[config.mk]
export PLATFORM = asap7
export DESIGN_NAME = mlp_stream_flat
export DESIGN_NICKNAME = d
export VERILOG_FILES = /design/src/rtl/mlp_pkg.sv /design/src/rtl/mlp_stream_if.sv /design/src/rtl/mlp_l1_neuron.sv /design/src/rtl/mlp_stream.sv /design/src/flat_wrapper.sv
export SDC_FILE = /design/constraint.sdc
export NUM_CORES = 1
export LEC_CHECK = 0
export BUFFER_PORTS_ARGS = -buffer_cell BUFx2_ASAP7_75t_R
export CAP_MARGIN = 15
export CORE_MARGIN = 2
export CORE_UTILIZATION = 30
export CORNER = WC
export CTS_CLUSTER_DIAMETER = 30
export CTS_CLUSTER_SIZE = 28
export DETAILED_ROUTE_END_ITERATION = 16
export MAX_ROUTING_LAYER = M5
export SYNTH_ARGS = -nofsm -noshare
export SYNTH_HDL_FRONTEND = slang
export SYNTH_SLANG_ARGS = --single-unit
export TNS_END_PERCENT = 10
[constraint.sdc]
# times in ps, capacitances in fF
create_clock -name clk -period 430 [get_ports clk]
set_input_delay 43 -clock clk [delete_from_list [all_inputs] [get_ports clk]]
set_output_delay 43 -clock clk [all_outputs]
set_load 0.5 [all_outputs]
[src/rtl/mlp_pkg.sv]
// mlp_pkg: shared types and helpers for the mlp_stream perceptron engine.
//   state_t    : frame sequencing states
//   calc_w_a   : layer-1 accumulator width
//   calc_w_y   : layer-2 result width
//   calc_aw    : weight write address width
//   sm_mul     : sign/magnitude sample times signed weight
package mlp_pkg;

  typedef enum logic [1:0] {
    S_IN  = 2'd0,
    S_L2  = 2'd1,
    S_OUT = 2'd2
  } state_t;

  function automatic int unsigned calc_w_a(input int unsigned w_x, input int unsigned w_k,
                                           input int unsigned n1);
    return w_x + w_k + int'($clog2(n1)) + 1;
  endfunction

  function automatic int unsigned calc_w_y(input int unsigned w_a, input int unsigned w_k,
                                           input int unsigned n2);
    return w_a + w_k + int'($clog2(n2));
  endfunction

  function automatic int unsigned calc_aw(input int unsigned n1, input int unsigned n2);
    return int'($clog2(n1 * n2 + n2));
  endfunction

  // Product at 32 bits; callers truncate to their accumulator width.
  function automatic logic signed [31:0] sm_mul(input logic [31:0] mag, input logic neg,
                                                input logic signed [31:0] k);
    logic signed [31:0] prod;
    prod = $signed(mag) * k;
    return neg ? -prod : prod;
  endfunction

endpackage

[src/rtl/mlp_stream_if.sv]
// mlp_stream_if: input beat stream, weight write port, result stream and status.
//   slave  : the engine side (mlp_stream)
//   master : the producer/consumer side
interface mlp_stream_if import mlp_pkg::*; #(
  parameter int unsigned N1  = 98,
  parameter int unsigned N2  = 20,
  parameter int unsigned P   = 7,
  parameter int unsigned W_X = 4,
  parameter int unsigned W_K = 4
);
  localparam int unsigned AW  = calc_aw(N1, N2);
  localparam int unsigned W_Y = calc_w_y(calc_w_a(W_X, W_K, N1), W_K, N2);

  logic                  s_valid;
  logic                  s_ready;
  logic [P*W_X-1:0]      s_mag;
  logic [P-1:0]          s_pol;
  logic                  w_en;
  logic [AW-1:0]         w_addr;
  logic signed [W_K-1:0] w_data;
  logic                  m_valid;
  logic                  m_ready;
  logic signed [W_Y-1:0] m_data;
  logic                  busy;

  modport slave (
    input  s_valid, s_mag, s_pol, w_en, w_addr, w_data, m_ready,
    output s_ready, m_valid, m_data, busy
  );

  modport master (
    output s_valid, s_mag, s_pol, w_en, w_addr, w_data, m_ready,
    input  s_ready, m_valid, m_data, busy
  );
endinterface

[src/rtl/mlp_l1_neuron.sv]
// mlp_l1_neuron: one hidden neuron; holds K1[J][*] and accumulates h_J over the beats.
//   clk, rst    : clock, async active-high reset
//   i_mag/i_pol : current beat samples (P lanes)
//   i_beat      : beat index selecting the weight lanes
//   i_first     : first beat of a frame (overwrite instead of add)
//   i_acc_en    : beat accepted this cycle
//   i_wr_*      : K1 write strobe / global address / data
//   o_h         : accumulated h_J
module mlp_l1_neuron import mlp_pkg::*; #(
  parameter int unsigned N1  = 98,
  parameter int unsigned P   = 7,
  parameter int unsigned W_X = 4,
  parameter int unsigned W_K = 4,
  parameter int unsigned W_A = 16,
  parameter int unsigned AW  = 11,
  parameter int unsigned BW  = 4,
  parameter int unsigned J   = 0
) (
  input  logic                  clk,
  input  logic                  rst,
  input  logic [P*W_X-1:0]      i_mag,
  input  logic [P-1:0]          i_pol,
  input  logic [BW-1:0]         i_beat,
  input  logic                  i_first,
  input  logic                  i_acc_en,
  input  logic                  i_wr_en,
  input  logic [AW-1:0]         i_wr_addr,
  input  logic signed [W_K-1:0] i_wr_data,
  output logic signed [W_A-1:0] o_h
);
  localparam int unsigned IW   = (N1 > 1) ? $clog2(N1) : 1;
  localparam int unsigned PW   = (P > 1) ? $clog2(P) : 1;
  localparam int unsigned BASE = J * N1;

  logic signed [W_K-1:0] r_k [N1];
  logic signed [W_A-1:0] r_h;
  logic signed [W_A-1:0] w_prod [P];
  logic signed [W_A-1:0] w_sum;
  logic [31:0]           w_off;
  logic                  w_hit;

  // Addresses below BASE wrap to huge offsets and fail the range test.
  assign w_off = 32'(i_wr_addr) - 32'(BASE);
  assign w_hit = i_wr_en && (w_off < 32'(N1));

  // One multiplier per lane.
  for (genvar p = 0; p < int'(P); p++) begin : g_lane
    assign w_prod[p] = W_A'(sm_mul(32'(i_mag[p*W_X +: W_X]), i_pol[p],
                                   32'(r_k[IW'(int'(i_beat) * int'(P) + p)])));
  end

  // Beat sum of the lane products.
  always_comb begin
    w_sum = '0;
    for (int p = 0; p < int'(P); p++) begin
      w_sum = w_sum + w_prod[PW'(p)];
    end
  end

  // Weight storage and h accumulator.
  always_ff @(posedge clk or posedge rst) begin
    if (rst) begin
      r_k <= '{default: '0};
      r_h <= '0;
    end else begin
      if (w_hit) begin
        r_k[IW'(w_off)] <= i_wr_data;
      end
      if (i_acc_en) begin
        r_h <= i_first ? w_sum : r_h + w_sum;
      end
    end
  end

  assign o_h = r_h;
endmodule

[src/rtl/mlp_stream.sv]
// mlp_stream: time-multiplexed two-layer perceptron (N1 inputs, N2 hidden, scalar out).
//   clk, rst : clock, async active-high reset
//   bus      : mlp_stream_if.slave (input beats, weight writes, result, busy)
module mlp_stream import mlp_pkg::*; #(
  parameter int unsigned N1  = 98,
  parameter int unsigned N2  = 20,
  parameter int unsigned P   = 7,
  parameter int unsigned W_X = 4,
  parameter int unsigned W_K = 4
) (
  input logic         clk,
  input logic         rst,
  mlp_stream_if.slave bus
);
  localparam int unsigned BEATS = N1 / P;
  localparam int unsigned W_A   = calc_w_a(W_X, W_K, N1);
  localparam int unsigned W_Y   = calc_w_y(W_A, W_K, N2);
  localparam int unsigned AW    = calc_aw(N1, N2);
  localparam int unsigned BW    = (BEATS > 1) ? $clog2(BEATS) : 1;
  localparam int unsigned JW    = (N2 > 1) ? $clog2(N2) : 1;

  state_t                r_state, w_next_state;
  logic [BW-1:0]         r_beat, w_beat_nxt;
  logic [JW-1:0]         r_j, w_j_nxt;
  logic signed [W_Y-1:0] r_acc2, w_acc2_nxt;
  logic signed [W_Y-1:0] r_m_data, w_m_data_nxt;
  logic                  r_m_valid, w_m_valid_nxt;
  logic                  r_s_ready, w_s_ready_nxt;
  logic                  r_busy, w_busy_nxt;
  logic signed [W_K-1:0] r_k2 [N2];

  logic signed [W_A-1:0] w_h [N2];
  logic signed [W_A-1:0] w_h_sel, w_relu;
  logic signed [W_Y-1:0] w_prod, w_acc2_sum;
  logic                  w_accept, w_first, w_last_beat, w_last_j;
  logic                  w_wr_ok, w_k1_wr, w_k2_wr;
  logic [31:0]           w_k2_off;

  assign w_accept    = (r_state == S_IN) && bus.s_valid && r_s_ready;
  assign w_first     = (r_beat == '0);
  assign w_last_beat = (r_beat == BW'(BEATS - 1));
  assign w_last_j    = (r_j == JW'(N2 - 1));

  // Writes land only between frames, and never on the cycle a frame starts.
  assign w_wr_ok  = bus.w_en && (r_state == S_IN) && w_first && !w_accept;
  assign w_k1_wr  = w_wr_ok && (32'(bus.w_addr) < 32'(N1 * N2));
  assign w_k2_off = 32'(bus.w_addr) - 32'(N1 * N2);
  assign w_k2_wr  = w_wr_ok && (w_k2_off < 32'(N2));

  for (genvar g = 0; g < int'(N2); g++) begin : g_l1
    mlp_l1_neuron #(
      .N1(N1), .P(P), .W_X(W_X), .W_K(W_K), .W_A(W_A), .AW(AW), .BW(BW), .J(g)
    ) u_neuron (
      .clk       (clk),
      .rst       (rst),
      .i_mag     (bus.s_mag),
      .i_pol     (bus.s_pol),
      .i_beat    (r_beat),
      .i_first   (w_first),
      .i_acc_en  (w_accept),
      .i_wr_en   (w_k1_wr),
      .i_wr_addr (bus.w_addr),
      .i_wr_data (bus.w_data),
      .o_h       (w_h[g])
    );
  end

  // Serial layer-2 MAC over hidden neuron r_j.
  assign w_h_sel    = w_h[r_j];
  assign w_relu     = w_h_sel[W_A-1] ? '0 : w_h_sel;
  assign w_prod     = W_Y'(r_k2[r_j]) * W_Y'(w_relu);
  assign w_acc2_sum = (r_j == '0) ? w_prod : r_acc2 + w_prod;

  // State register.
  always_ff @(posedge clk or posedge rst) begin
    if (rst) r_state <= S_IN;
    else     r_state <= w_next_state;
  end

  // Next-state logic.
  always_comb begin
    w_next_state = r_state;
    case (r_state)
      S_IN:    if (w_accept && w_last_beat) w_next_state = S_L2;
      S_L2:    if (w_last_j) w_next_state = S_OUT;
      S_OUT:   if (bus.m_ready) w_next_state = S_IN;
      default: w_next_state = S_IN;
    endcase
  end

  // Output / datapath next values.
  always_comb begin
    w_beat_nxt    = r_beat;
    w_j_nxt       = r_j;
    w_acc2_nxt    = r_acc2;
    w_m_data_nxt  = r_m_data;
    w_m_valid_nxt = 1'b0;
    w_busy_nxt    = r_busy;
    w_s_ready_nxt = (w_next_state == S_IN);
    case (r_state)
      S_IN: begin
        if (w_accept) begin
          w_busy_nxt = 1'b1;
          w_beat_nxt = w_last_beat ? '0 : r_beat + 1'b1;
        end
      end
      S_L2: begin
        w_acc2_nxt = w_acc2_sum;
        w_j_nxt    = r_j + 1'b1;
        if (w_last_j) begin
          w_j_nxt       = '0;
          w_m_data_nxt  = w_acc2_sum;
          w_m_valid_nxt = 1'b1;
        end
      end
      S_OUT: begin
        w_m_valid_nxt = !bus.m_ready;
        if (bus.m_ready) w_busy_nxt = 1'b0;
      end
      default: ;
    endcase
  end

  // Registered datapath and outputs.
  always_ff @(posedge clk or posedge rst) begin
    if (rst) begin
      r_beat    <= '0;
      r_j       <= '0;
      r_acc2    <= '0;
      r_m_data  <= '0;
      r_m_valid <= 1'b0;
      r_s_ready <= 1'b0;
      r_busy    <= 1'b0;
    end else begin
      r_beat    <= w_beat_nxt;
      r_j       <= w_j_nxt;
      r_acc2    <= w_acc2_nxt;
      r_m_data  <= w_m_data_nxt;
      r_m_valid <= w_m_valid_nxt;
      r_s_ready <= w_s_ready_nxt;
      r_busy    <= w_busy_nxt;
    end
  end

  // Layer-2 weight file.
  always_ff @(posedge clk or posedge rst) begin
    if (rst) begin
      r_k2 <= '{default: '0};
    end else if (w_k2_wr) begin
      r_k2[JW'(w_k2_off)] <= bus.w_data;
    end
  end

  assign bus.s_ready = r_s_ready;
  assign bus.m_valid = r_m_valid;
  assign bus.m_data  = r_m_data;
  assign bus.busy    = r_busy;
endmodule

[src/flat_wrapper.sv]
// flat-port wrapper written by rule: the top's interface ports become plain ports
module mlp_stream_flat import mlp_pkg::*;
#(
  parameter int unsigned N1  = 98,
  parameter int unsigned N2  = 20,
  parameter int unsigned P   = 7,
  parameter int unsigned W_X = 4,
  parameter int unsigned W_K = 4
)
  (clk, rst, bus_s_valid, bus_s_mag, bus_s_pol, bus_w_en, bus_w_addr, bus_w_data, bus_m_ready, bus_s_ready, bus_m_valid, bus_m_data, bus_busy);
  mlp_stream_if #(.N1(N1), .N2(N2), .P(P), .W_X(W_X), .W_K(W_K)) bus_i ();
  input logic clk;
  input logic rst;
  input wire logic [$bits(bus_i.s_valid)-1:0] bus_s_valid;
  input wire logic [$bits(bus_i.s_mag)-1:0] bus_s_mag;
  input wire logic [$bits(bus_i.s_pol)-1:0] bus_s_pol;
  input wire logic [$bits(bus_i.w_en)-1:0] bus_w_en;
  input wire logic [$bits(bus_i.w_addr)-1:0] bus_w_addr;
  input wire logic [$bits(bus_i.w_data)-1:0] bus_w_data;
  input wire logic [$bits(bus_i.m_ready)-1:0] bus_m_ready;
  output wire logic [$bits(bus_i.s_ready)-1:0] bus_s_ready;
  output wire logic [$bits(bus_i.m_valid)-1:0] bus_m_valid;
  output wire logic [$bits(bus_i.m_data)-1:0] bus_m_data;
  output wire logic [$bits(bus_i.busy)-1:0] bus_busy;
  assign bus_i.s_valid = bus_s_valid;
  assign bus_i.s_mag = bus_s_mag;
  assign bus_i.s_pol = bus_s_pol;
  assign bus_i.w_en = bus_w_en;
  assign bus_i.w_addr = bus_w_addr;
  assign bus_i.w_data = bus_w_data;
  assign bus_i.m_ready = bus_m_ready;
  assign bus_s_ready = bus_i.s_ready;
  assign bus_m_valid = bus_i.m_valid;
  assign bus_m_data = bus_i.m_data;
  assign bus_busy = bus_i.busy;
  mlp_stream #(.N1(N1), .N2(N2), .P(P), .W_X(W_X), .W_K(W_K)) u_core (.clk(clk), .rst(rst), .bus(bus_i));
endmodule
[asap7_excerpts/config.mk]
# Some lines of asap7/config.mk
# The design's config.mk overrides what is set with ?=.
export DONT_USE_CELLS          = *x1p*_ASAP7* *xp*_ASAP7*
export DONT_USE_CELLS          += SDF* ICG*
export MIN_ROUTING_LAYER       ?= M2
export MIN_CLK_ROUTING_LAYER   ?= M4
export MAX_ROUTING_LAYER       ?= M7
[asap7_excerpts/tech.lef]
# Some lines of asap7/lef/asap7_tech_1x_201209.lef
LAYER M1
  TYPE ROUTING ;
  DIRECTION VERTICAL ;
  PITCH 0.036 ;
  WIDTH 0.018 ;
END M1
LAYER M2
  TYPE ROUTING ;
  DIRECTION HORIZONTAL ;
  WIDTH 0.018 ;
  PITCH 0.045 0.036 ;
END M2
LAYER M3
  TYPE ROUTING ;
  DIRECTION VERTICAL ;
  PITCH 0.036 ;
  WIDTH 0.018 ;
END M3
LAYER M4
  TYPE ROUTING ;
  DIRECTION HORIZONTAL ;
  PITCH 0.048 ;
  WIDTH 0.024 ;
END M4
LAYER M5
  TYPE ROUTING ;
  DIRECTION VERTICAL ;
  PITCH 0.048 ;
  WIDTH 0.024 ;
END M5
LAYER M6
  TYPE ROUTING ;
  DIRECTION HORIZONTAL ;
  PITCH 0.064 ;
  WIDTH 0.032 ;
END M6
LAYER M7
  TYPE ROUTING ;
  DIRECTION VERTICAL ;
  PITCH 0.064 ;
  WIDTH 0.032 ;
  TYPE ROUTING ;
  DIRECTION VERTICAL ;
END M7
# Some lines of asap7/lef/asap7sc7p5t_28_R_1x_220121a.lef
SITE asap7sc7p5t
  CLASS CORE ;
  SIZE 0.054 BY 0.270 ;
END asap7sc7p5t
[asap7_excerpts/setRC.tcl]
# Some lines of asap7/setRC.tcl
# kohm/um and fF/um, for estimates until the routed wires are extracted.
set_layer_rc -layer M2 -resistance 4.62311E-02 -capacitance 1.84542E-01
set_layer_rc -layer M3 -resistance 3.63251E-02 -capacitance 1.53955E-01
set_layer_rc -layer M4 -resistance 2.03083E-02 -capacitance 1.89434E-01
set_layer_rc -layer M5 -resistance 1.93005E-02 -capacitance 1.71593E-01
set_layer_rc -layer M6 -resistance 1.18619E-02 -capacitance 1.76146E-01
set_layer_rc -layer M7 -resistance 1.25311E-02 -capacitance 1.47030E-01
set_wire_rc -signal -resistance 3.23151E-02 -capacitance 1.73323E-01
set_wire_rc -clock -resistance 5.13971E-02 -capacitance 1.44549E-01
[asap7_excerpts/cells.lib]
/* Excerpt of the cell library that the flow read, with its values unchanged. It holds, for a
   selection of cell families, the type with the most total area after synthesis of run 1. Some
   cells of the worst setup path after layout of run 1 are included. Some of that path's arcs have
   their delay table, with only the index points near the path's slews and loads. Where several
   tables fit an arc's edges, the slowest sets its delay; tables that set no delay on this path are
   left out. Further tables are examples, with their first few index points only. Units and nominal
   conditions, the same in each file, are given once. Everything else is left out. */
/* asap7/lib/NLDM/asap7sc7p5t_INVBUF_RVT_SS_nldm_220122.lib.gz */
library (asap7sc7p5t_INVBUF_RVT_SS_nldm_211120) {
  delay_model : table_lookup;
  capacitive_load_unit (1,ff);
  leakage_power_unit : "1pW";
  time_unit : "1ps";
  voltage_unit : "1V";
  nom_temperature : 100;
  nom_voltage : 0.63;
  operating_conditions (PVT_0P63V_100C) {
    process : 1;
    temperature : 100;
    voltage : 0.63;
  }
  lu_table_template (delay_template_7x7_x1) {
    variable_1 : input_net_transition;
    variable_2 : total_output_net_capacitance;
  }
  cell (BUFx6f_ASAP7_75t_R) {
    area : 0.1458;
    pin (Y) {
      direction : output;
      function : "A";
      timing () {
        related_pin : "A";
        timing_sense : positive_unate;
        timing_type : combinational;
        cell_rise (delay_template_7x7_x1) {
          index_1 ("20, 40");
          index_2 ("23.04, 46.08, 92.16");
          values ( \
            "49.2132, 74.2049, 123.891", \
            "55.8653, 80.8319, 130.511" \
          );
        }
      }
    }
    pin (A) {
      direction : input;
      capacitance : 1.11924;
      rise_capacitance : 1.11924;
      fall_capacitance : 1.11802;
    }
  }
}
/* asap7/lib/NLDM/asap7sc7p5t_OA_RVT_SS_nldm_211120.lib.gz */
library (asap7sc7p5t_OA_RVT_SS_nldm_211120) {
  lu_table_template (delay_template_7x7_x1) {
    variable_1 : input_net_transition;
    variable_2 : total_output_net_capacitance;
  }
  power_lut_template (power_template_7x7_x1) {
    variable_1 : input_transition_time;
    variable_2 : total_output_net_capacitance;
  }
  cell (OAI22x1_ASAP7_75t_R) {
    area : 0.1458;
    leakage_power () {
      value : 2409.13;
    }
    pin (Y) {
      direction : output;
      function : "(!A1 * !A2) + (!B1 * !B2)";
      timing () {
        related_pin : "A2";
        timing_sense : negative_unate;
        timing_type : combinational;
        when : "(!A1 * B1 * !B2)";
        cell_fall (delay_template_7x7_x1) {
          index_1 ("80, 160");
          index_2 ("0.72, 1.44");
          values ( \
            "29.4741, 35.3948", \
            "38.7695, 46.696" \
          );
        }
      }
      internal_power () {
        related_pin : "B2";
        when : "(!A1 * A2 * !B1)";
        rise_power (power_template_7x7_x1) {
          index_1 ("5, 10");
          index_2 ("0.72, 1.44, 2.88");
          values ( \
            "0.296394, 0.297333, 0.29817", \
            "0.29278, 0.29326, 0.295297" \
          );
        }
      }
    }
    pin (A1) {
      direction : input;
      capacitance : 0.986373;
      rise_capacitance : 0.978498;
      fall_capacitance : 0.986373;
    }
    pin (A2) {
      direction : input;
      capacitance : 1.12479;
      rise_capacitance : 1.12479;
      fall_capacitance : 1.12278;
    }
    pin (B1) {
      direction : input;
      capacitance : 0.900174;
      rise_capacitance : 0.900174;
      fall_capacitance : 0.897666;
    }
    pin (B2) {
      direction : input;
      capacitance : 1.03847;
      rise_capacitance : 1.03847;
      fall_capacitance : 1.02743;
    }
  }
}
/* asap7/lib/NLDM/asap7sc7p5t_SEQ_RVT_SS_nldm_220123.lib */
library (asap7sc7p5t_SEQ_RVT_SS_nldm_220123) {
  lu_table_template (delay_template_7x7) {
    variable_1 : input_net_transition;
    variable_2 : total_output_net_capacitance;
  }
  power_lut_template (passive_power_template_7x1) {
    variable_1 : input_transition_time;
  }
  cell (DFFASRHQNx1_ASAP7_75t_R) {
    area : 0.37908;
    leakage_power () {
      value : 4004.39;
    }
    pin (QN) {
      direction : output;
      function : "IQN";
      timing () {
        related_pin : "CLK";
        timing_sense : non_unate;
        timing_type : rising_edge;
        cell_fall (delay_template_7x7) {
          index_1 ("20, 40");
          index_2 ("2.88, 5.76");
          values ( \
            "109.433, 129.978", \
            "116.347, 136.878" \
          );
        }
      }
    }
    pin (CLK) {
      direction : input;
      capacitance : 0.433982;
      rise_capacitance : 0.433982;
      fall_capacitance : 0.433396;
      internal_power () {
        when : "(!D * !RESETN * !SETN * !QN)";
        rise_power (passive_power_template_7x1) {
          index_1 ("5, 10, 20");
          values ( \
            "0.212268, 0.210696, 0.208206" \
          );
        }
      }
    }
    pin (D) {
      direction : input;
      capacitance : 0.527811;
      rise_capacitance : 0.527811;
      fall_capacitance : 0.521693;
    }
    pin (RESETN) {
      direction : input;
      capacitance : 0.704025;
      rise_capacitance : 0.704025;
      fall_capacitance : 0.701066;
    }
    pin (SETN) {
      direction : input;
      capacitance : 1.02641;
      rise_capacitance : 1.02641;
      fall_capacitance : 1.0259;
    }
    ff (IQN,IQNN) {
      clear : "!SETN";
      clocked_on : "CLK";
      next_state : "!D";
      preset : "!RESETN";
    }
  }
}
/* asap7/lib/NLDM/asap7sc7p5t_SIMPLE_RVT_SS_nldm_211120.lib.gz */
library (asap7sc7p5t_SIMPLE_RVT_SS_nldm_211120) {
  lu_table_template (delay_template_7x7_x1) {
    variable_1 : input_net_transition;
    variable_2 : total_output_net_capacitance;
  }
  cell (AND3x2_ASAP7_75t_R) {
    area : 0.10206;
    pin (Y) {
      direction : output;
      function : "(A * B * C)";
      timing () {
        related_pin : "C";
        timing_sense : positive_unate;
        timing_type : combinational;
        cell_rise (delay_template_7x7_x1) {
          index_1 ("20, 40");
          index_2 ("1.44, 2.88, 5.76");
          values ( \
            "44.7684, 51.4141, 62.4758", \
            "48.6515, 55.1477, 66.2" \
          );
        }
      }
    }
    pin (A) {
      direction : input;
      capacitance : 0.548068;
      rise_capacitance : 0.547896;
      fall_capacitance : 0.548068;
    }
    pin (B) {
      direction : input;
      capacitance : 0.509482;
      rise_capacitance : 0.509482;
      fall_capacitance : 0.499963;
    }
    pin (C) {
      direction : input;
      capacitance : 0.542222;
      rise_capacitance : 0.542222;
      fall_capacitance : 0.531635;
    }
  }
  cell (AND4x2_ASAP7_75t_R) {
    area : 0.11664;
    pin (Y) {
      direction : output;
      function : "(A * B * C * D)";
      timing () {
        related_pin : "D";
        timing_sense : positive_unate;
        timing_type : combinational;
        cell_rise (delay_template_7x7_x1) {
          index_1 ("10, 20, 40, 80");
          index_2 ("1.44, 2.88, 5.76, 11.52");
          values ( \
            "53.3875, 60.7908, 72.8452, 93.4644", \
            "55.3168, 62.7108, 74.7944, 95.4031", \
            "58.718, 66.1273, 78.1732, 98.7874", \
            "64.6228, 72.1433, 84.1994, 104.797" \
          );
        }
      }
    }
    pin (A) {
      direction : input;
      capacitance : 0.551918;
      rise_capacitance : 0.551509;
      fall_capacitance : 0.551918;
    }
    pin (B) {
      direction : input;
      capacitance : 0.510145;
      rise_capacitance : 0.510145;
      fall_capacitance : 0.500609;
    }
    pin (C) {
      direction : input;
      capacitance : 0.506516;
      rise_capacitance : 0.506516;
      fall_capacitance : 0.496073;
    }
    pin (D) {
      direction : input;
      capacitance : 0.524189;
      rise_capacitance : 0.524189;
      fall_capacitance : 0.512559;
    }
  }
  cell (NOR2x1_ASAP7_75t_R) {
    area : 0.08748;
    leakage_power () {
      value : 1352.53;
    }
    pin (Y) {
      direction : output;
      function : "(!A * !B)";
    }
    pin (A) {
      direction : input;
      capacitance : 0.940205;
      rise_capacitance : 0.913092;
      fall_capacitance : 0.940205;
    }
    pin (B) {
      direction : input;
      capacitance : 0.955654;
      rise_capacitance : 0.955654;
      fall_capacitance : 0.953931;
    }
  }
  cell (NOR2x2_ASAP7_75t_R) {
    area : 0.1458;
    pin (Y) {
      direction : output;
      function : "(!A * !B)";
      timing () {
        related_pin : "B";
        timing_sense : negative_unate;
        timing_type : combinational;
        cell_rise (delay_template_7x7_x1) {
          index_1 ("40, 80, 160");
          index_2 ("1.44, 2.88");
          values ( \
            "20.7427, 27.0768", \
            "25.6614, 34.1829", \
            "31.064, 42.6619" \
          );
        }
      }
    }
    pin (A) {
      direction : input;
      capacitance : 1.81013;
      rise_capacitance : 1.75854;
      fall_capacitance : 1.81013;
    }
    pin (B) {
      direction : input;
      capacitance : 1.92722;
      rise_capacitance : 1.92722;
      fall_capacitance : 1.9247;
    }
  }
}
## Word-level counts from Yosys, hierarchy flattened

Memories as Yosys holds them, arrays and structs flattened.
Index checks and enable logic that the tools add are counted.

- Add/sub/neg operators: 4
- Multiply operators: 1
- Magnitude comparators: 4
- Equal/unequal tests: 6
- Mux-type cells: 21
- Bitwise logic cells: 2
- Reduce and logical (&&, ||, !) cells: 18

Operators by type and width:

| cell | count |
|---|---|
| $bwmux W80 | 1 |
| $lt A32 B5 Y1 const B | 1 |
| $mux W16 | 2 |
| $add A25 B25 Y25 | 1 |
| $mux W25 | 1 |
| $bmux W4 S5 | 1 |
| $demux W4 S5 | 1 |
| $mul A4 B16 Y20 | 1 |
| $mux W4 | 4 |
| $mux W15 | 1 |
| $ge A6 B6 Y1 const B | 2 |
| $not A5 Y6 | 2 |
| $sub A11 B11 Y12 const B | 1 |
| $logic_and A1 B1 Y1 | 8 |
| $lt A6 B1 Y1 const B | 1 |
| $mux W2 | 3 |
| $pmux W2 S3 | 1 |
| $add A5 B1 Y5 const B | 1 |
| $eq A5 B5 Y1 const B | 1 |
| $logic_not A5 Y1 | 1 |
| $mux W5 | 1 |
| $add A4 B1 Y4 const B | 1 |
| $eq A4 B4 Y1 const B | 1 |
| $logic_not A2 Y1 | 2 |
| other kinds (11) | 16 |

- Flip-flop bits (word level): 144
- ROM bits: 512
- Input port bits: 55
- Word-level logic and storage cells: 85
- Memories: 1

Memories:

| name | depth | bits a word | read ports | clocked after memory_dff | wr ports | line | text |
|---|---|---|---|---|---|---|---|
| (no name shown) | 32 | 16 | 1 | 0 | 0 | mlp_stream.sv:69 | `assign w_h_sel = w_h[r_j];` |

## Depth between registers and ports, before layout

Gate-level depths: netlist of run 1.

- Depth after elaboration: 8
- Depth in mapped cells: 6
- Gate-level depth less buffers: 4

## Modules after synthesis

From an unflattened synthesis of run 1, not the netlist that was laid out.

- Cell total of the unflattened synthesis: 2268
- Area total of the unflattened synthesis: 249.566 µm²

Modules (own cells, without submodules):

| module | instances | cells an instance | area each (µm²) | seq. area each (µm²) |
|---|---|---|---|---|
| mlp_stream | 1 | 1928 | 225.363 | 54.208 |
| mlp_l1_neuron | 20 | 17 | 1.210 | 0.000 |

## Worst setup path after synthesis of run 1

No wires, ideal clock.

- Path kind: reg-to-reg
- Start: register u_core.r_state[0]
- End: register u_core.r_m_data[0], in the netlist u_core.bus.m_data[0]
- Setup time: 40.5 ps
- Data arrival time: 318.7 ps
- Required time: 389.5 ps
- Slack: 70.8 ps
- Cell stages (with the launch flop): 6
- Period minus slack after synthesis: 359.2 ps
- Cells stage by stage: DFFASRHQNx1 > INVx2 > AND4x1 > NAND3x1 > BUFx3 > OAI22x1

- Cells in the longest elaborated chain, start to end: 2

Ends and longest elaborated chain:

| item | line | text |
|---|---|---|
| from (decl) | mlp_stream.sv:22 | `state_t r_state, w_next_state;` |
| from (signal assigned) | mlp_stream.sv:77 | `else r_state <= w_next_state;` |
| $eq A2 B1 Y1 | mlp_stream.sv:100 | `case (r_state)` |
| $reduce_and A2 Y1 (no line) | -- |  |
| to (signal assigned) | mlp_stream.sv:138 | `r_m_data <= w_m_data_nxt;` |
| to (decl) | mlp_stream.sv:26 | `logic signed [W_Y-1:0] r_m_data, w_m_data_nxt;` |

Every way passes these cells.
A chain may end at the register's enable or synchronous reset.

## Final worst setup path of run 1

- Start: register u_core.r_j[1]
- End: register u_core.r_m_data[1], in the netlist u_core.bus.m_data[1]

- Cells in the longest elaborated chain, start to end: 8
- Elaborated cells between the ends (all ways): 14
- Classes of those cells: 1 x add/sub; 1 x mul; 1 x eq/ne; 7 x mux; 1 x bitwise; 2 x reduce/logical; 1 x memory

Ends and longest elaborated chain:

| item | line | text |
|---|---|---|
| from (decl) | mlp_stream.sv:24 | `logic [JW-1:0] r_j, w_j_nxt;` |
| from (signal assigned) | mlp_stream.sv:136 | `r_j <= w_j_nxt;` |
| $not A5 Y6 (not written as such) | mlp_stream.sv:69, mlp_stream.sv:71 |  |
| $mem_v2 Z32 W16 | -- |  |
| $mux W16 (not written as such) (2 in series) | mlp_stream.sv:69 |  |
| $mux W15 | mlp_stream.sv:70 | `assign w_relu = w_h_sel[W_A-1] ? '0 : w_h_sel;` |
| $mul A4 B16 Y20 | mlp_stream.sv:71 | `assign w_prod = W_Y'(r_k2[r_j]) * W_Y'(w_relu);` |
| $add A25 B25 Y25 | mlp_stream.sv:72 | `assign w_acc2_sum = (r_j == '0) ? w_prod : r_acc2 + w_prod;` |
| $mux W25 | mlp_stream.sv:72 |  |

Parallel ways exist; a longest one is shown, timed or not. The select of a mux whose other input is x is not followed.

## Use of the excerpt's cells after synthesis of run 1

Instances and area:

| cell | count | area (µm²) |
|---|---|---|
| DFFASRHQNx1 | 63 | 23.882 |
| OAI22x1 | 25 | 3.645 |
| NOR2x1 | 26 | 2.274 |
| BUFx6f | 1 | 0.146 |
| NOR2x2 | 1 | 0.146 |
| AND4x2 | 1 | 0.117 |
| AND3x2 | 1 | 0.102 |
| types not in the excerpt (25) | 86 | 7.523 |
| total | 204 | 37.835 |

## Worst setup path after layout of run 1, arc by arc

Loads are pin plus wire capacitance. Wire resistance can move a delay away from a plain table lookup.

- Path kind: reg-to-reg
- Launch clock arrival: 87.4 ps

Arcs:

| cell | pins | edge in and out | wire delay to the input (ps) | input transition (ps) | fanout | output load (fF) | arc delay (ps) |
|---|---|---|---|---|---|---|---|
| DFFASRHQNx1 | CLK->QN | rise->fall | 0.0 | 30.8 | 5 | 4.90 | 127.3 |
| NOR2x2 | B->Y | fall->rise | 0.3 | 82.7 | 2 | 1.91 | 28.6 |
| AND3x2 | C->Y | rise->rise | 0.1 | 37.8 | 4 | 2.42 | 52.6 |
| AND4x2 | D->Y | rise->rise | 0.1 | 31.1 | 3 | 3.12 | 65.5 |
| BUFx6f | A->Y | rise->rise | 0.4 | 39.6 | 24 | 31.02 | 59.4 |
| OAI22x1 | A2->Y | rise->fall | 10.8 | 92.5 | 1 | 0.80 | 31.6 |

- Data arrival time: 464.2 ps
- Required time: 510.2 ps
- Slack: 46.0 ps

==> report_table.html, run 1 <==
<table>
<tr><th>Metric</th><th>Value</th></tr>
<tr><th colspan="2">Layout</th></tr>
<tr><td>Number of antenna repair diodes</td><td>0</td></tr>
<tr><td>Proportion of layout cells with a drive suffix above 1</td><td>0.245</td></tr>
<tr><td>Final-stage net count</td><td>approximately 360</td></tr>
<tr><td>Leading cell types in the layout, fill and taps excluded</td><td>DFFASRHQNx1, TIEHIx1, BUFx2</td></tr>
<tr><td>Area growth from synthesis to layout</td><td>22.3%</td></tr>
<tr><td>Post-Layout Cell Count</td><td>around 400</td></tr>
<tr><th colspan="2">Global routing</th></tr>
<tr><td>Remaining global-route overflow</td><td>0</td></tr>
<tr><td>Wire length of the first global-routing pass</td><td>1.00 mm</td></tr>
<tr><td>Overall Global Routing Usage</td><td>0.0438</td></tr>
<tr><td>Pin count of the biggest net entering global routing</td><td>43</td></tr>
<tr><td>Global routing M3 resource utilization</td><td>0.0627</td></tr>
<tr><td>M2 demand-to-capacity share in global routing</td><td>0.0729</td></tr>
<tr><td>GRT Max-Usage Layer</td><td>M2</td></tr>
<tr><td>Vias in the first global route</td><td>around 2100</td></tr>
<tr><td>GRT M4 Usage</td><td>0.0213</td></tr>
<tr><th colspan="2">Clock network</th></tr>
<tr><td>Clock Latency Late Sink</td><td>just under 90 ps</td></tr>
<tr><td>CTS tree</td><td>done</td></tr>
<tr><td>Root buffer cell</td><td>BUFx4</td></tr>
<tr><td>Maximum root-to-sink buffer count</td><td>2</td></tr>
<tr><td>Number of sinks driven by the clock tree</td><td>63</td></tr>
<tr><td>Post-CTS Repair Setup Buffers</td><td>0</td></tr>
<tr><td>Number of clock buffers inserted by TritonCTS</td><td>9</td></tr>
<tr><td>CTS clock-pin slew for the worst setup and hold paths</td><td>31 ps</td></tr>
<tr><td>Number of levels the H-tree was split into</td><td>3</td></tr>
<tr><th colspan="2">Logic synthesis</th></tr>
<tr><td>Post-Syn Area per Cell</td><td>between 0.15 and 0.2 sq um</td></tr>
<tr><td>Main area contributors after synthesis</td><td>DFFASRHQNx1, OAI22x1, NOR2x1</td></tr>
<tr><td>Complex-gate fraction of the synthesized area</td><td>0.133</td></tr>
<tr><td>YS warnings</td><td>1</td></tr>
<tr><td>Distinct cell type count after synthesis</td><td>32</td></tr>
<tr><td>Combinational family with the most area after synthesis</td><td>compound AO/OA/AOI/OAI gates</td></tr>
<tr><td>Synthesized netlist cell count</td><td>between 200 and 250</td></tr>
<tr><td>Mapped Area</td><td>approximately 38 sq um</td></tr>
<tr><td>Top cell type by total area after synthesis</td><td>DFFASRHQNx1</td></tr>
<tr><td>Share of the yosys chip area belonging to registers</td><td>0.631</td></tr>
<tr><td>Adder-cell share of the synthesized area</td><td>0</td></tr>
<tr><td>Xor-xnor portion of the synthesized cell area</td><td>0.0170</td></tr>
<tr><td>Fraction of registers with async set or reset after synthesis</td><td>1.00</td></tr>
<tr><td>Simple-gate area share of the yosys netlist</td><td>0.128</td></tr>
<tr><td>Yosys top cell area share</td><td>0.631</td></tr>
<tr><td>Synth Flop Type</td><td>DFFASRHQNx1</td></tr>
<tr><td>Synthesis-stage register bit count</td><td>between 60 and 70</td></tr>
<tr><th colspan="2">Route</th></tr>
<tr><td>Wl on M2</td><td>243 um</td></tr>
<tr><td>Number of search-and-repair iterations in the first detailed-routing pass</td><td>3</td></tr>
<tr><td>Initial detailed-routing violation count</td><td>42</td></tr>
<tr><td>DR WL/cell</td><td>roughly 1.5 um</td></tr>
<tr><td>Total wire length after detailed routing</td><td>roughly 600 um</td></tr>
<tr><td>Vias per Instance</td><td>roughly 5.5</td></tr>
<tr><td>ANT nets after route</td><td>0</td></tr>
<tr><td>DRC violations left</td><td>0</td></tr>
<tr><td>Total number of vias</td><td>around 2200</td></tr>
<tr><td>M4 layer wire length in the routed design</td><td>approximately 57 um</td></tr>
<tr><td>DR WL M3</td><td>around 280 um</td></tr>
<tr><th colspan="2">Die</th></tr>
<tr><td>Die outline height</td><td>between 15 and 20 um</td></tr>
<tr><td>Row cnt</td><td>roughly 40</td></tr>
<tr><td>Floorplan core area</td><td>~120 sq um</td></tr>
<tr><td>Die area</td><td>232 sq um</td></tr>
<tr><td>Width of the die</td><td>about 15 um</td></tr>
<tr><td>Num ports</td><td>83</td></tr>
<tr><td>Initial standard-cell utilization of the core</td><td>0.306</td></tr>
<tr><th colspan="2">Placement</th></tr>
<tr><td>GP Congestion</td><td>0.575</td></tr>
<tr><td>Port bufs</td><td>31</td></tr>
<tr><td>Half-perimeter wire length after detailed placement</td><td>roughly 430 um</td></tr>
<tr><td>Post-Place Cells</td><td>roughly 380</td></tr>
<tr><th colspan="2">Worst setup path</th></tr>
<tr><td>Buffers plus inverters on the worst setup path</td><td>1</td></tr>
<tr><td>Sort of element at the end of the critical path</td><td>flip-flop</td></tr>
<tr><td>Largest stage delay, worst path</td><td>about 130 ps</td></tr>
<tr><td>Ordered cell list for the critical path</td><td>NOR2x2, AND3x2, AND4x2, BUFx6f, OAI22x1</td></tr>
<tr><td>Startpoint of the worst setup timing path</td><td>u_core.r_j[1]</td></tr>
<tr><td>Required time worst endpoint</td><td>a little over 500 ps</td></tr>
<tr><td>Cell with the largest stage delay on the worst path</td><td>DFFASRHQNx1</td></tr>
<tr><td>Type of the worst setup path</td><td>flip-flop to flip-flop</td></tr>
<tr><td>CP endpoint</td><td>u_core.bus.m_data[1]</td></tr>
<tr><td>Arr. time, crit path</td><td>~460 ps</td></tr>
<tr><td>Register-to-Register Setup Slack</td><td>~46 ps</td></tr>
<tr><td>Depth of the worst register-to-register path</td><td>5</td></tr>
<tr><td>Largest fanout on the critical path</td><td>24</td></tr>
<tr><td>Critical R2R Launch</td><td>u_core.r_j[1]</td></tr>
<tr><td>CP delay by family, top</td><td>simple AND/OR/NAND/NOR gates</td></tr>
<tr><td>End of the worst register-to-register path</td><td>u_core.bus.m_data[1]</td></tr>
<tr><td>CP Launch Type</td><td>flip-flop</td></tr>
<tr><td>Number of cells on the critical path</td><td>5</td></tr>
<tr><th colspan="2">Power</th></tr>
<tr><td>Power per cell area</td><td>around 6400 nW/um^2</td></tr>
<tr><td>Comb pwr share</td><td>0.243</td></tr>
<tr><td>Internal cell power</td><td>195 uW</td></tr>
<tr><td>Leakage component of the power</td><td>0.441 uW</td></tr>
<tr><td>Switching power share of the total</td><td>0.343</td></tr>
<tr><td>Total net switching power</td><td>slightly above 100 uW</td></tr>
<tr><td>Worst vdd ir</td><td>about 2.6 mV</td></tr>
<tr><td>Sequential fraction of design power</td><td>0.405</td></tr>
<tr><td>Clock Power Share</td><td>0.352</td></tr>
<tr><th colspan="2">Timing</th></tr>
<tr><td>RSZ-0062 raised after global routing</td><td>no</td></tr>
<tr><td>Setup Skew</td><td>around 5.2 ps</td></tr>
<tr><td>Minimum clock period</td><td>384 ps</td></tr>
<tr><td>Peak Freq</td><td>~2.6 GHz</td></tr>
<tr><td>Total negative slack</td><td>0 ps</td></tr>
<tr><td>Final-report max-slew violation count</td><td>0</td></tr>
<tr><td>Max-slew headroom at the worst pin</td><td>0.425</td></tr>
<tr><td>Tightest Pin Transition</td><td>between 150 and 200 ps</td></tr>
<tr><td>Count of final setup violators</td><td>0</td></tr>
<tr><td>Fraction of the cycle the final worst path needs</td><td>0.893</td></tr>
<tr><td>Number of hold violations in the final report</td><td>0</td></tr>
<tr><th colspan="2">Min path</th></tr>
<tr><td>Tightest Hold Check Type</td><td>input pin to flip-flop</td></tr>
<tr><th colspan="2">Job</th></tr>
<tr><td>Max-Cap Viols</td><td>0</td></tr>
<tr><th colspan="2">Run status</th></tr>
<tr><td>Result of the run</td><td>complete, no violations</td></tr>
</table>
==> power groups by stage <==
stage | clock [uW] | combinational, uW | sequential [uW]
after CTS | 107 | 72.6 | 120
after detailed placement | 0 | 72.3 | 123
after floorplan | 0 | 63.6 | 123
final | 105 | 72.3 | 120
after global placement | 0 | 71.2 | 122
after global routing | 112 | 76.7 | 122
==> flip-flops by register name (all words and copies together) (netlist names) <==
register,count
u_core.bus.m_data,25
u_core.r_acc2,25
u_core.r_j,5
u_core.r_beat,4
u_core.bus.busy,1
u_core.bus.m_valid,1
u_core.bus.s_ready,1
u_core.r_state,1
==> how the worst min path moves through the flow <==
stage | start | endpoint | slack (ps) | cells after the start
detailed placement | u_core.bus.m_data[22] | u_core.bus.m_data[22] | 84 | 1
finish | bus_m_ready | u_core.bus.busy | 14 | 4
floorplan | bus_m_ready | u_core.bus.busy | 62 | 2
CTS | bus_m_ready | u_core.bus.busy | 12 | 4
global route | bus_m_ready | u_core.bus.busy | 11 | 4
global placement | u_core.bus.m_data[22] | u_core.bus.m_data[22] | 83 | 1
==> synthesized netlist by cell type, types with 2 or more instances <==
library cell / number
DFFASRHQNx1: 63
INVx1: 36
NOR2x1: 26
OAI22x1: 25
AO21x1: 6
BUFx12f: 5
OR3x1: 4
AND2x2: 3
NAND2x1: 3
OA211x2: 3
OR4x1: 3
XNOR2x2: 3
AND3x1: 2
AND4x1: 2
BUFx3: 2
INVx2: 2
==> stage by stage <==
step	util	total power (uW)	hold slack, ps	area (sq um)	setup slack (ps)
floorplan	-	186	62.4	40.5	70.8
global placement	0.358	194	83.4	44.3	53.0
detailed placement	0.358	195	83.5	44.3	49.7
CTS	0.374	300	11.8	46.3	47.2
global route	0.374	310	10.6	46.3	34.4
finish	0.374	297	14.2	46.3	46.0
==> repair_timing <==
item | CTS | global route
hold buffers | 2 | 0
gates resized for setup | 0 | 0
endpoints found under the hold margin | 22 | 0
==> layout make-up <==
cell class | count | area [sq um]
clock inverter | 3 | 0.262
fill | 598 | 77.5
inverter | 38 | 1.72
clock buffer | 13 | 1.60
sequential | 63 | 23.9
tap | 82 | 2.39
multi-input combinational | 93 | 10.5
tie | 63 | 2.76
timing repair buffer | 41 | 3.15
==> routing by layer <==
metal	up-vias	share of wire
M7	-	0
M4	20	0.096
M2	1245	0.41
M6	0	0
M5	0	0.020
M3	93	0.47
M1	811	-
==> logic make-up after synthesis <==
kind of cell / count (synthesis)
compound gates: 38
xor+xnor: 4
buf+inv: 47
flops: 63
other cells: 1
simple gates: 51
==> worst min-delay path, stage by stage <==
cell and delay, ps:
BUFx2 19, BUFx2 24, AO21x1 28, AOI21x1 14
Note: power is estimated with default switching activity, not from simulation.
==> inputs of run 2 (changes only) <==
- PLACE_DENSITY_LB_ADDON: default -> 0.08
==> run 2 against run 1 <==
Against the previous run: sequential cell count stayed put; largest cell class unchanged; combinational power grew 5.1%; global-route usage up 0.45 points; first-iteration DRC count fell by 17%; die area unchanged; final cell count rose by 1.0%; via count grew 1.8%; clock power about the same.
==> report_table.html, run 2 (synthesis results as in run 1) <==
<table>
<tr><th>Metric</th><th>Value</th></tr>
<tr><th colspan="2">Timing</th></tr>
<tr><td>Number of hold violations in the final report</td><td>0</td></tr>
<tr><td>Tightest Pin Transition</td><td>117 ps</td></tr>
<tr><td>Max-slew headroom at the worst pin</td><td>0.634</td></tr>
<tr><td>Final-report max-slew violation count</td><td>0</td></tr>
<tr><td>Setup Skew</td><td>approximately 6 ps</td></tr>
<tr><td>Minimum clock period</td><td>about 360 ps</td></tr>
<tr><td>Total negative slack</td><td>0 ps</td></tr>
<tr><td>Fraction of the cycle the final worst path needs</td><td>0.844</td></tr>
<tr><td>Count of final setup violators</td><td>0</td></tr>
<tr><td>Peak Freq</td><td>2.76 GHz</td></tr>
<tr><td>RSZ-0062 raised after global routing</td><td>no</td></tr>
<tr><th colspan="2">Route</th></tr>
<tr><td>Number of search-and-repair iterations in the first detailed-routing pass</td><td>2</td></tr>
<tr><td>Initial detailed-routing violation count</td><td>35</td></tr>
<tr><td>Total number of vias</td><td>2207</td></tr>
<tr><td>DRC violations left</td><td>0</td></tr>
<tr><td>Vias per Instance</td><td>~5.5</td></tr>
<tr><td>ANT nets after route</td><td>0</td></tr>
<tr><td>DR WL/cell</td><td>around 1.6 um</td></tr>
<tr><td>Total wire length after detailed routing</td><td>between 600 and 700 um</td></tr>
<tr><th colspan="2">Worst setup path</th></tr>
<tr><td>Required time worst endpoint</td><td>491 ps</td></tr>
<tr><td>Type of the worst setup path</td><td>flip-flop to flip-flop</td></tr>
<tr><td>Arr. time, crit path</td><td>between 400 and 500 ps</td></tr>
<tr><td>CP Launch Type</td><td>flip-flop</td></tr>
<tr><td>Sort of element at the end of the critical path</td><td>flip-flop</td></tr>
<tr><td>Startpoint of the worst setup timing path</td><td>u_core.r_j[0]</td></tr>
<tr><td>Critical R2R Launch</td><td>u_core.r_j[0]</td></tr>
<tr><td>Largest fanout on the critical path</td><td>7</td></tr>
<tr><th colspan="2">Clock network</th></tr>
<tr><td>Number of levels the H-tree was split into</td><td>3</td></tr>
<tr><td>Clock Latency Late Sink</td><td>approximately 91 ps</td></tr>
<tr><td>Root buffer cell</td><td>BUFx4</td></tr>
<tr><td>Number of clock buffers inserted by TritonCTS</td><td>9</td></tr>
<tr><td>Maximum root-to-sink buffer count</td><td>2</td></tr>
<tr><td>Number of sinks driven by the clock tree</td><td>63</td></tr>
<tr><td>CTS tree</td><td>done</td></tr>
<tr><td>CTS clock-pin slew for the worst setup and hold paths</td><td>about 33 ps</td></tr>
<tr><th colspan="2">Layout</th></tr>
<tr><td>Proportion of layout cells with a drive suffix above 1</td><td>0.255</td></tr>
<tr><td>Area occupied by registers</td><td>about 24 sq um</td></tr>
<tr><td>Leading cell types in the layout, fill and taps excluded</td><td>DFFASRHQNx1, TIEHIx1, BUFx2</td></tr>
<tr><td>Multi-input combinational cell area</td><td>10.5 sq um</td></tr>
<tr><td>Number of antenna repair diodes</td><td>0</td></tr>
<tr><td>Area growth from synthesis to layout</td><td>23.3%</td></tr>
<tr><td>Final-stage net count</td><td>about 370</td></tr>
<tr><td>Filler Cells Inserted</td><td>a little over 600</td></tr>
<tr><td>Post-Layout Cell Count</td><td>400</td></tr>
<tr><th colspan="2">Die</th></tr>
<tr><td>Num ports</td><td>between 80 and 90</td></tr>
<tr><td>Floorplan core area</td><td>124 sq um</td></tr>
<tr><td>Initial standard-cell utilization of the core</td><td>0.306</td></tr>
<tr><td>Width of the die</td><td>approximately 15 um</td></tr>
<tr><td>Row cnt</td><td>41</td></tr>
<tr><td>Die outline height</td><td>between 15 and 20 um</td></tr>
<tr><td>Die area</td><td>roughly 230 sq um</td></tr>
<tr><th colspan="2">Placement</th></tr>
<tr><td>Half-perimeter wire length after detailed placement</td><td>about 440 um</td></tr>
<tr><td>Post-Place Cells</td><td>about 380</td></tr>
<tr><td>Port bufs</td><td>31</td></tr>
<tr><td>GP Congestion</td><td>0.558</td></tr>
<tr><th colspan="2">Min path</th></tr>
<tr><td>Worst hold start</td><td>bus_m_ready</td></tr>
<tr><td>Tightest Hold Check Type</td><td>input pin to flip-flop</td></tr>
<tr><th colspan="2">Job</th></tr>
<tr><td>Max-Cap Viols</td><td>0</td></tr>
<tr><th colspan="2">Power</th></tr>
<tr><td>Power per cell area</td><td>between 6000 and 7000 nW/um^2</td></tr>
<tr><td>Worst vdd ir</td><td>just under 3 mV</td></tr>
<tr><td>Total net switching power</td><td>105 uW</td></tr>
<tr><td>Sequential fraction of design power</td><td>0.399</td></tr>
<tr><td>Comb pwr share</td><td>0.254</td></tr>
<tr><td>Switching power share of the total</td><td>0.350</td></tr>
<tr><td>Internal cell power</td><td>194 uW</td></tr>
<tr><td>Leakage component of the power</td><td>0.454 uW</td></tr>
<tr><td>Clock Power Share</td><td>0.347</td></tr>
<tr><th colspan="2">Global routing</th></tr>
<tr><td>Wire length of the first global-routing pass</td><td>~1.1 mm</td></tr>
<tr><td>Pin count of the biggest net entering global routing</td><td>46</td></tr>
<tr><td>Overall Global Routing Usage</td><td>0.0483</td></tr>
<tr><td>Vias in the first global route</td><td>2038</td></tr>
<tr><td>Remaining global-route overflow</td><td>0</td></tr>
<tr><th colspan="2">Run status</th></tr>
<tr><td>Result of the run</td><td>complete, no violations</td></tr>
</table>
[run 2: changes by cell type in the layout (fill, tap and decap cells not counted), sizes merged]
cell	delta
INV	+1
BUF	+3
[run 2: power by group through the flow]
| stage | sequential [uW] | combinational (uW) | clock, uW |
|---|---|---|---|
| floorplan | 123 | 63.6 | 0 |
| global placement | 122 | 75.8 | 0 |
| detailed placement | 122 | 76.1 | 0 |
| CTS | 119 | 76.7 | 107 |
| global route | 121 | 80.8 | 112 |
| finish | 119 | 76.0 | 104 |
[run 2: worst paths after layout]
path,cells after the start,slack [ps],end
min in group asynchronous,4,21,u_core.bus.m_data[17]
setup / recovery,4,67,u_core.bus.m_valid
hold / removal,4,11,u_core.bus.busy
hold reg to reg,1,80,u_core.bus.m_data[7]
setup reg to reg,4,67,u_core.bus.m_valid
max in group asynchronous,5,283,u_core.bus.m_data[8]
[run 2: what timing repair did]
item                                    4_1_cts  5_1_grt
resized for setup                             0        0
endpoints found under the setup margin        0        0
setup buffers                                 0        0
hold endpoints to repair                     19        0
hold buffers                                  3        0
[run 2: per-layer routing]
metal	wire [um]	global-route usage	part of all wire
M3	300	0.0673	0.46
M7	0	-	0
M5	27	0.0185	0.041
M6	0	-	0
M2	280	0.0797	0.43
M4	46	0.0176	0.070
[run 2: stage by stage]
step / worst slack [ps] / cell area [sq um] / total power, uW / hold slack [ps] / util
after floorplan: 70.8 / 40.5 / 186 / 62.4 / -
after global placement: 66.5 / 44.6 / 198 / 73.1 / 0.361
after detailed placement: 68.3 / 44.6 / 198 / 72.4 / 0.361
after CTS: 63.6 / 46.7 / 303 / 6.32 / 0.377
after global routing: 57.4 / 46.7 / 313 / 5.74 / 0.377
final: 67.2 / 46.7 / 299 / 10.6 / 0.377
[run 2: cell type report]
type / instances / share of cell area
clock inverter: 4 / 0.00656
sequential: 63 / 0.512
tie: 63 / 0.0591
tap: 82 / 0.0513
inverter: 38 / 0.0369
clock buffer: 12 / 0.0322
timing repair buffer: 45 / 0.0769
multi-input combinational: 93 / 0.225
[run 2: worst max-delay path, stage by stage, from the launching register on]
cell and delay, ps:
DFFASRHQNx1 109, NOR2x2 26, AND3x2 52, AND4x2 88
OR2x4 58
==> inputs of run 3 (changes only) <==
- clock period: 430 -> 380 ps (I/O delays scaled with it)
==> run 3 against run 2 <==
Against the previous run: register-to-register slack worse by 48 ps; total power is 17% higher; die area stayed put; critical endpoint is now u_core.r_acc2[19]; largest power group unchanged.
==> report_table.html, run 3 (synthesis results as in run 1) <==
<table>
<tr><th>Metric</th><th>Value</th></tr>
<tr><th colspan="2">Worst setup path</th></tr>
<tr><td>Crit-path most repeated cell</td><td>AND4x1</td></tr>
<tr><td>Largest fanout on the critical path</td><td>25</td></tr>
<tr><td>Arr. time, crit path</td><td>about 440 ps</td></tr>
<tr><td>Required time worst endpoint</td><td>around 460 ps</td></tr>
<tr><td>Ordered cell list for the critical path</td><td>INVx2, AND4x1, AND4x1, BUFx6f, NOR2x1</td></tr>
<tr><td>Sort of element at the end of the critical path</td><td>flip-flop</td></tr>
<tr><td>Largest stage delay, worst path</td><td>~120 ps</td></tr>
<tr><td>Buffers plus inverters on the worst setup path</td><td>2</td></tr>
<tr><td>CP Launch Type</td><td>flip-flop</td></tr>
<tr><td>CP delay by family, top</td><td>simple AND/OR/NAND/NOR gates</td></tr>
<tr><td>Type of the worst setup path</td><td>flip-flop to flip-flop</td></tr>
<tr><td>Cell with the largest stage delay on the worst path</td><td>DFFASRHQNx1</td></tr>
<tr><th colspan="2">Clock network</th></tr>
<tr><td>Post-cts gate resize count</td><td>0</td></tr>
<tr><td>Clock Latency Late Sink</td><td>between 90 and 100 ps</td></tr>
<tr><td>Number of clock buffers inserted by TritonCTS</td><td>9</td></tr>
<tr><td>Number of levels the H-tree was split into</td><td>3</td></tr>
<tr><td>Root buffer cell</td><td>BUFx4</td></tr>
<tr><td>CTS tree</td><td>done</td></tr>
<tr><td>Maximum root-to-sink buffer count</td><td>2</td></tr>
<tr><td>Hold-fix buffers at CTS</td><td>2</td></tr>
<tr><td>Post-CTS Repair Setup Buffers</td><td>0</td></tr>
<tr><td>CTS clock-pin slew for the worst setup and hold paths</td><td>around 34 ps</td></tr>
<tr><td>Number of sinks driven by the clock tree</td><td>63</td></tr>
<tr><th colspan="2">Placement</th></tr>
<tr><td>Port bufs</td><td>31</td></tr>
<tr><td>Half-perimeter wire length after detailed placement</td><td>approximately 430 um</td></tr>
<tr><td>Worst setup slack after placement</td><td>23.9 ps</td></tr>
<tr><td>GP Congestion</td><td>roughly 0.55</td></tr>
<tr><td>Post-Place Cells</td><td>around 380</td></tr>
<tr><th colspan="2">Layout</th></tr>
<tr><td>Final-stage net count</td><td>about 370</td></tr>
<tr><td>Area growth from synthesis to layout</td><td>23.7%</td></tr>
<tr><td>Leading cell types in the layout, fill and taps excluded</td><td>DFFASRHQNx1, TIEHIx1, BUFx2</td></tr>
<tr><td>Post-Layout Cell Count</td><td>between 300 and 400</td></tr>
<tr><td>Proportion of layout cells with a drive suffix above 1</td><td>0.252</td></tr>
<tr><td>Number of antenna repair diodes</td><td>0</td></tr>
<tr><th colspan="2">Route</th></tr>
<tr><td>ANT nets after route</td><td>0</td></tr>
<tr><td>DR WL/cell</td><td>~1.7 um</td></tr>
<tr><td>Total wire length after detailed routing</td><td>approximately 670 um</td></tr>
<tr><td>Vias per Instance</td><td>around 5.4</td></tr>
<tr><td>Number of search-and-repair iterations in the first detailed-routing pass</td><td>3</td></tr>
<tr><td>Initial detailed-routing violation count</td><td>44</td></tr>
<tr><td>DRC violations left</td><td>0</td></tr>
<tr><td>Total number of vias</td><td>roughly 2200</td></tr>
<tr><th colspan="2">Global routing</th></tr>
<tr><td>Overall Global Routing Usage</td><td>0.0495</td></tr>
<tr><td>Pin count of the biggest net entering global routing</td><td>34</td></tr>
<tr><td>Remaining global-route overflow</td><td>0</td></tr>
<tr><td>Wire length of the first global-routing pass</td><td>roughly 1.1 mm</td></tr>
<tr><td>Vias in the first global route</td><td>around 2100</td></tr>
<tr><th colspan="2">Timing</th></tr>
<tr><td>Setup Skew</td><td>between 6 and 7 ps</td></tr>
<tr><td>Tightest Pin Transition</td><td>between 100 and 150 ps</td></tr>
<tr><td>RSZ-0062 raised after global routing</td><td>no</td></tr>
<tr><td>Min setup slack post-route</td><td>19.0 ps</td></tr>
<tr><td>Count of final setup violators</td><td>0</td></tr>
<tr><td>Fraction of the cycle the final worst path needs</td><td>0.950</td></tr>
<tr><td>Minimum clock period</td><td>between 300 and 400 ps</td></tr>
<tr><td>Peak Freq</td><td>between 2 and 3 GHz</td></tr>
<tr><td>Number of hold violations in the final report</td><td>0</td></tr>
<tr><td>Final-report max-slew violation count</td><td>0</td></tr>
<tr><td>Max-slew headroom at the worst pin</td><td>0.538</td></tr>
<tr><td>Total negative slack</td><td>0 ps</td></tr>
<tr><th colspan="2">Die</th></tr>
<tr><td>Row cnt</td><td>41</td></tr>
<tr><td>Num ports</td><td>83</td></tr>
<tr><td>Die area</td><td>roughly 230 sq um</td></tr>
<tr><td>Initial standard-cell utilization of the core</td><td>0.306</td></tr>
<tr><td>Die outline height</td><td>between 15 and 20 um</td></tr>
<tr><td>Width of the die</td><td>roughly 15 um</td></tr>
<tr><td>Floorplan core area</td><td>124 sq um</td></tr>
<tr><th colspan="2">Power</th></tr>
<tr><td>Worst vdd ir</td><td>2.63 mV</td></tr>
<tr><td>Power per cell area</td><td>roughly 7500 nW/um^2</td></tr>
<tr><td>Leakage component of the power</td><td>between 0.4 and 0.5 uW</td></tr>
<tr><td>Overall power of the completed layout</td><td>351 uW</td></tr>
<tr><th colspan="2">Min path</th></tr>
<tr><td>Tightest Hold Check Type</td><td>input pin to asynchronous set/reset pin</td></tr>
<tr><th colspan="2">Job</th></tr>
<tr><td>Max-Cap Viols</td><td>0</td></tr>
<tr><th colspan="2">Run status</th></tr>
<tr><td>Result of the run</td><td>complete, no violations</td></tr>
</table>
## run 3: cell count changes in the layout (fill, tap and decap cells not counted), sizes merged
cell,delta
INV,-1
## run 3: path summary, 6_finish.rpt
check                             startpoint               endpoint  slack, ps  depth (start not counted)
min                                      rst   u_core.bus.m_data[5]          5                          3
min reg2reg                 u_core.r_acc2[7]   u_core.bus.m_data[7]         81                          1
min in group clk                 bus_m_ready        u_core.bus.busy          6                          4
max reg2reg                u_core.r_state[0]      u_core.r_acc2[19]         19                          5
max in group asynchronous                rst  u_core.bus.m_data[17]        248                          4
max                        u_core.r_state[0]      u_core.r_acc2[19]         19                          5
## run 3: per-layer routing
| metal | track usage | share of wire | routed length, um | vias up |
|---|---|---|---|---|
| M7 | - | 0 | 0 | - |
| M6 | - | 0 | 0 | 0 |
| M5 | 0.0224 | 0.048 | 32 | 0 |
| M4 | 0.0166 | 0.061 | 41 | 29 |
| M3 | 0.0664 | 0.46 | 307 | 66 |
| M2 | 0.0833 | 0.43 | 285 | 1255 |
| M1 | - | - | - | 817 |
## run 3: where the power goes
group / internal [uW] / switching, uW / leakage [uW]
clock network: 70.3 / 57.1 / 0.0354
registers: 118 / 15.8 / 0.121
logic: 42.9 / 46.9 / 0.302
total: 231 / 120 / 0.459
## run 3: layout make-up
type,count,area (sq um)
Fill cell,627,76.9
Sequential cell,63,23.9
Multi-Input combinational cell,93,10.5
Timing Repair Buffer,44,3.57
Tie cell,63,2.76
Tap cell,82,2.39
Clock buffer,13,1.74
Inverter,38,1.72
Clock inverter,3,0.233
## run 3: tightest hold or removal path, delay by kind of cell
kind	cells	cell delay [ps]
buf+inv	3	108
## run 3: through the flow
step / hold WS, ps / util / instance area [sq um]
CTS: 1.68 / 0.378 / 46.8
finish: 5.20 / 0.378 / 46.8
detailed placement: 83.9 / 0.361 / 44.7
global route: 0.997 / 0.378 / 46.8
floorplan: 57.4 / - / 40.5
global placement: 83.5 / 0.361 / 44.7
